===== config.mk =====
export PLATFORM = asap7
export DESIGN_NAME = seg_display_driver
export DESIGN_NICKNAME = d
export VERILOG_FILES = /design/src/rtl/seg_display_driver.sv
export SDC_FILE = /design/constraint.sdc
export NUM_CORES = 1
export LEC_CHECK = 0
export BUFFER_PORTS_ARGS = -buffer_cell BUFx2_ASAP7_75t_R
export CORE_MARGIN = 2.5
export CORE_UTILIZATION = 56
export CORNER = BC
export DETAILED_ROUTE_END_ITERATION = 16
export PLACE_DENSITY_LB_ADDON = 0.2
export SETUP_SLACK_MARGIN = 40.0
export SYNTH_ARGS = -nofsm -noshare
export SYNTH_HDL_FRONTEND = slang
export SYNTH_SLANG_ARGS = --single-unit

===== constraint.sdc =====
# times in ps, capacitances in fF
create_clock -name clk -period 330 [get_ports clk]
set_input_delay 49.5 -clock clk [delete_from_list [all_inputs] [get_ports clk]]
set_output_delay 49.5 -clock clk [all_outputs]
set_load 5 [all_outputs]

===== src/rtl/seg_display_driver.sv =====
// seg_display_driver: converts a 14-bit binary value to four BCD digits with a
// sequential double-dabble engine and time-multiplexes them onto a common-anode
// 4-digit 7-segment display with optional blink and leading-zero blanking.
module seg_display_driver #(
  parameter int SCAN_DIV  = 100000,
  parameter int BLINK_DIV = 50000000,
  parameter int LZ_BLANK  = 0
) (
  input  logic        clk,
  input  logic        reset_n,
  input  logic [13:0] seg_data,
  input  logic [3:0]  dp_mask,
  input  logic        blink_en,
  input  logic        blank,
  output logic [3:0]  an,
  output logic [6:0]  seg,
  output logic        dp,
  output logic        busy
);

  localparam int SCAN_W  = (SCAN_DIV  > 1) ? $clog2(SCAN_DIV)  : 1;
  localparam int BLINK_W = (BLINK_DIV > 1) ? $clog2(BLINK_DIV) : 1;

  typedef enum logic [1:0] {ST_IDLE, ST_SHIFT, ST_LOAD} state_t;

  state_t       state_q;
  logic [13:0]  val_q;
  logic [13:0]  last_q;
  logic [13:0]  bin_q;
  logic [15:0]  bcd_q;
  logic [15:0]  disp_q;
  logic [15:0]  disp_d;
  logic [3:0]   bit_cnt_q;
  logic         pending_q;
  logic         busy_q;
  logic [13:0]  seg_sat;
  logic [15:0]  bcd_adj;

  logic [SCAN_W-1:0]  scan_cnt_q, scan_cnt_d;
  logic [1:0]         idx_q, idx_d;
  logic [BLINK_W-1:0] blink_cnt_q, blink_cnt_d;
  logic               phase_q, phase_d;

  logic [3:0] an_q, an_d;
  logic [6:0] seg_q, seg_d;
  logic       dp_q, dp_d;
  logic [3:0] digit;
  logic       lz_off;
  logic       off;

  // Add 3 to every BCD nibble that is 5 or more, ahead of the left shift.
  function automatic logic [15:0] bcd_adjust(input logic [15:0] v);
    logic [15:0] r;
    r = v;
    for (int n = 0; n < 4; n++) begin
      if (v[n*4 +: 4] >= 4'd5) r[n*4 +: 4] = v[n*4 +: 4] + 4'd3;
    end
    return r;
  endfunction

  // Active-low gfedcba patterns; non-decimal codes light nothing.
  function automatic logic [6:0] seg_decode(input logic [3:0] d);
    case (d)
      4'd0:    return 7'b1000000;
      4'd1:    return 7'b1111001;
      4'd2:    return 7'b0100100;
      4'd3:    return 7'b0110000;
      4'd4:    return 7'b0011001;
      4'd5:    return 7'b0010010;
      4'd6:    return 7'b0000010;
      4'd7:    return 7'b1111000;
      4'd8:    return 7'b0000000;
      4'd9:    return 7'b0010000;
      default: return 7'b1111111;
    endcase
  endfunction

  assign seg_sat = (seg_data > 14'd9999) ? 14'd9999 : seg_data;
  assign bcd_adj = bcd_adjust(bcd_q);

  // Converter FSM: latch a new value, run 14 shift-add-3 steps, then publish all digits at once.
  always_ff @(posedge clk or negedge reset_n) begin
    if (!reset_n) begin
      state_q   <= ST_IDLE;
      pending_q <= 1'b1;
      busy_q    <= 1'b0;
      val_q     <= '0;
      last_q    <= '0;
      bin_q     <= '0;
      bcd_q     <= '0;
      disp_q    <= '0;
      bit_cnt_q <= '0;
    end else begin
      case (state_q)
        ST_IDLE: begin
          if (pending_q || (seg_sat != last_q)) begin
            val_q     <= seg_sat;
            bin_q     <= seg_sat;
            bcd_q     <= '0;
            bit_cnt_q <= '0;
            busy_q    <= 1'b1;
            state_q   <= ST_SHIFT;
          end
        end
        ST_SHIFT: begin
          {bcd_q, bin_q} <= {bcd_adj[14:0], bin_q, 1'b0};
          bit_cnt_q      <= bit_cnt_q + 4'd1;
          if (bit_cnt_q == 4'd13) state_q <= ST_LOAD;
        end
        ST_LOAD: begin
          disp_q    <= bcd_q;
          last_q    <= val_q;
          pending_q <= 1'b0;
          busy_q    <= 1'b0;
          state_q   <= ST_IDLE;
        end
        default: state_q <= ST_IDLE;
      endcase
    end
  end

  // Next-state for scan and blink counters, plus the digit content for the next slot.
  always_comb begin
    disp_d = (state_q == ST_LOAD) ? bcd_q : disp_q;

    scan_cnt_d = scan_cnt_q + SCAN_W'(1);
    idx_d      = idx_q;
    if (scan_cnt_q == SCAN_W'(SCAN_DIV - 1)) begin
      scan_cnt_d = '0;
      idx_d      = idx_q + 2'd1;
    end

    blink_cnt_d = blink_cnt_q + BLINK_W'(1);
    phase_d     = phase_q;
    if (!blink_en) begin
      blink_cnt_d = '0;
      phase_d     = 1'b1;
    end else if (blink_cnt_q == BLINK_W'(BLINK_DIV - 1)) begin
      blink_cnt_d = '0;
      phase_d     = ~phase_q;
    end

    digit = disp_d[{idx_d, 2'b00} +: 4];
    case (idx_d)
      2'd1:    lz_off = (disp_d[15:4]  == 12'd0);
      2'd2:    lz_off = (disp_d[15:8]  == 8'd0);
      2'd3:    lz_off = (disp_d[15:12] == 4'd0);
      default: lz_off = 1'b0;
    endcase
    lz_off = lz_off && (LZ_BLANK != 0);

    off = blank || (blink_en && !phase_d) || lz_off;

    an_d  = 4'b1111;
    seg_d = 7'b1111111;
    dp_d  = 1'b1;
    if (!off) begin
      an_d  = ~(4'b0001 << idx_d);
      seg_d = seg_decode(digit);
      dp_d  = ~dp_mask[idx_d];
    end
  end

  // Scan slot and blink phase state.
  always_ff @(posedge clk or negedge reset_n) begin
    if (!reset_n) begin
      scan_cnt_q  <= '0;
      idx_q       <= '0;
      blink_cnt_q <= '0;
      phase_q     <= 1'b1;
    end else begin
      scan_cnt_q  <= scan_cnt_d;
      idx_q       <= idx_d;
      blink_cnt_q <= blink_cnt_d;
      phase_q     <= phase_d;
    end
  end

  // Anode, segment and decimal-point pins registered together so they switch on the same edge.
  always_ff @(posedge clk or negedge reset_n) begin
    if (!reset_n) begin
      an_q  <= 4'b1111;
      seg_q <= 7'b1111111;
      dp_q  <= 1'b1;
    end else begin
      an_q  <= an_d;
      seg_q <= seg_d;
      dp_q  <= dp_d;
    end
  end

  assign an   = an_q;
  assign seg  = seg_q;
  assign dp   = dp_q;
  assign busy = busy_q;

endmodule


==> results.json <==
{
  "fin_nets": 918,
  "max_slew_margin": 0.618,
  "seq_area_frac_synth": 0.510,
  "min_period_ps": 294,
  "htree_levels": 4,
  "p_leak_nw": 61.4,
  "cts_tree": "done",
  "crit_path_max_fanout": 6,
  "rows": 49,
  "start_util": 0.581,
  "cts_made_buffers": 17,
  "ir_drop_uv": 5140,
  "clk_latency_ps": 62,
  "path_cells": "OR5x1 -> OR3x2 -> OR5x1 -> OR5x1 -> OR3x2 -> OR3x1 -> OR2x2 -> NAND2x1 -> AND3x2",
  "finalHoldViolCount": 0,
  "cpPeakStageDelay_ps": 42,
  "syn_area_per_cell_sq_um": 0.150,
  "maxCapViolCount": 0,
  "critPathRequiredTime_ps": 376,
  "dpl.hpwl_um": 1420,
  "end_kind": "flop",
  "path_class": "reg2reg",
  "crit_top_cell": "OR5x1",
  "ys_ff_latch": 140,
  "clock_path_buffers": 2,
  "core_sq_um": 179,
  "place_congestion": 0.572,
  "diodes": 0,
  "wire_per_inst_um": 1.99,
  "worst_pin_slew_ps": 122,
  "finalCritPeriodShare": 0.892,
  "crit_path_top_delay_cell": "DFFASRHQNx1",
  "path_clk_slew_ps": 13,
  "grt_max_degree": 48,
  "drive_gt1_frac": 0.242,
  "cp_num_buf_inv": 0,
  "status": "finished, final reports clean",
  "wirelength_um": 2010,
  "setup-tns-final_ps": 0,
  "synth_cell_types": 32,
  "vias_per_cell": 7.30,
  "cts.sinks": 140,
  "finalSetupViolCount": 0,
  "drv_slew": 0,
  "pwr_density_cell_mw_per_mm2": 19400,
  "nFillCells": 865,
  "yosysWarningCount": 1,
  "hold_path_class": "in2async",
  "die-width_um": 18.6,
  "io_pins": 35,
  "whs_ps": 4.17,
  "drtAntennaViolNets": 0,
  "syn_inst": 692,
  "grt_pass1_vias": 6626,
  "multi_input_area_sq_um": 45.6,
  "drt_iter0_markers": 150,
  "crit_start": "blink_cnt_q[1]",
  "grt_remaining_overflow": 0,
  "grt_usage": 0.0706,
  "clock_skew_ps": 3.99,
  "die_h_um": 18.6,
  "post-route-drc-count": 0,
  "start_kind": "flop",
  "rsz0062_at_grt": "true",
  "synth_area_sq_um": 104,
  "cp_top_family": "simple AND/OR/NAND/NOR gates",
  "regArea_sq_um": 53.1,
  "port_buffers": 34,
  "r2r-start": "blink_cnt_q[1]",
  "grt_pass1_wl_um": 3260,
  "fmax_ghz": 3.40,
  "dr.pass1.iters": 4,
  "areaGrowthSynthToFinish_pct": 18.1,
  "vias": 7349,
  "cp.arrival_ps": 341,
  "die-area_sq_um": 347,
  "cts_root_buf": "BUFx4"
}
-- where the power goes --
part           switching [W]  leakage (nW)  internal [W]
Sequential          0.000162          15.7      0.000782
Clock               0.000260          5.01      0.000420
Combinational       0.000381          40.7      0.000385
-- cells in the mapped netlist, drive strengths merged --
library cell,instances,area (sq um)
BUF,33,2.41
AOI22,1,0.146
AO221,9,1.31
AND4,5,0.510
XOR2,14,2.25
AOI211,7,1.22
AO21,47,4.11
OAI22,8,1.17
NOR2,14,1.22
OR4,8,0.816
OR5,6,0.700
AO22,4,0.525
OA211,3,0.350
AO33,3,0.437
DFFASRHQN,140,53.1
TIEHI,1,0.0437
AO32,7,0.816
NAND3,1,0.160
OAI21,19,2.22
INV,73,3.19
AOI21,27,3.15
AND2,24,2.10
OR2,20,1.75
OA21,27,2.76
OA22,2,0.292
XNOR2,10,1.60
NAND2,53,4.64
AND5,3,0.350
AND3,89,7.80
OR3,34,3.00
-- area by class of cell --
class                           instances  area share
Inverter                               73      0.0260
Multi-Input combinational cell        446       0.371
Clock inverter                          6     0.00451
Clock buffer                           26      0.0400
Sequential cell                       140       0.432
Tie cell                              140      0.0498
Tap cell                               98      0.0232
Timing Repair Buffer                   78      0.0542
-- registers in the layout, summed over array words and instances (netlist names), 7 cells and up --
name	flops
seg	7
bin_q	14
last_q	14
bcd_q	16
blink_cnt_q	26
scan_cnt_q	17
disp_q	16
val_q	14
-- path summary, 6_finish.rpt --
| path | to | depth (start not counted) | slack [ps] |
|---|---|---|---|
| max in group asynchronous | blink_cnt_q[12] | 2 | 238 |
| min | blink_cnt_q[3] | 1 | 4 |
| min reg2reg | disp_q[15] | 1 | 38 |
| max | blink_cnt_q[23] | 9 | 36 |
| min in group clk | phase_q | 2 | 7 |
| max reg2reg | blink_cnt_q[23] | 9 | 36 |
-- cells by family after synthesis --
kind of cell / count (synthesis) / share of synthesized area
AND/OR/NAND/NOR: 257 / 0.221
XOR/XNOR: 24 / 0.0370
flip-flops: 140 / 0.510
other: 1 / 0.000420
buffers and inverters: 106 / 0.0538
AO/OA/AOI/OAI: 164 / 0.178
-- per-layer routing --
metal	vias up	wire length (um)	global-route usage
M1	2658	-	-
M2	4104	748	0.168
M3	534	998	0.140
M4	49	203	0.0158
M5	2	54	0.0211
M6	2	0	0
M7	-	0	0
-- cells in the final DEF (no fill, tap or decap), types with 2 or more instances in the layout --
| master | n |
|---|---|
| OR2x2 | 20 |
| AO221x1 | 9 |
| BUFx6f | 5 |
| OAI22x1 | 8 |
| DFFASRHQNx1 | 140 |
| OR4x1 | 7 |
| OR3x2 | 2 |
| AND5x1 | 3 |
| OAI21x1 | 19 |
| AND2x2 | 24 |
| AO33x2 | 3 |
| AO32x1 | 7 |
| NOR2x1 | 14 |
| BUFx10 | 16 |
| XNOR2x2 | 10 |
| OA21x2 | 27 |
| INVx5 | 4 |
| OA211x2 | 3 |
| OA22x2 | 2 |
| BUFx3 | 39 |
| AO21x1 | 46 |
| OR3x1 | 32 |
| OR5x1 | 6 |
| AOI21x1 | 27 |
| XOR2x2 | 14 |
| AND3x1 | 88 |
| AO22x1 | 4 |
| BUFx8 | 4 |
| AND4x1 | 5 |
| NAND2x1 | 52 |
| INVx3 | 2 |
| TIEHIx1 | 140 |
| BUFx2 | 35 |
| INVx1 | 73 |
| BUFx12 | 3 |
| AOI211x1 | 7 |
-- metrics by stage --
| stage | instances | power, W | instance area, sq um | setup WS [ps] | utilization |
|---|---|---|---|---|---|
| floorplan | 831 | 0.00159 | 110 | 1.68 | - |
| global placement | 953 | 0.00169 | 115 | 23.6 | 0.644 |
| detailed placement | 953 | 0.00171 | 115 | 18.8 | 0.644 |
| CTS | 996 | 0.00239 | 122 | 33.5 | 0.680 |
| global route | 1007 | 0.00246 | 123 | 28.9 | 0.686 |
| finish | 1007 | 0.00239 | 123 | 35.8 | 0.686 |
-- timing repair --
item,4_1_cts,5_1_grt
endpoints found under the setup margin,10,9
setup buffers,11,10
endpoints found under the hold margin,0,0
gates cloned,0,1
gates resized for setup,4,0
hold buffers,0,0
pin swaps,7,7
No activity file was read; power rests on OpenSTA's default activity.
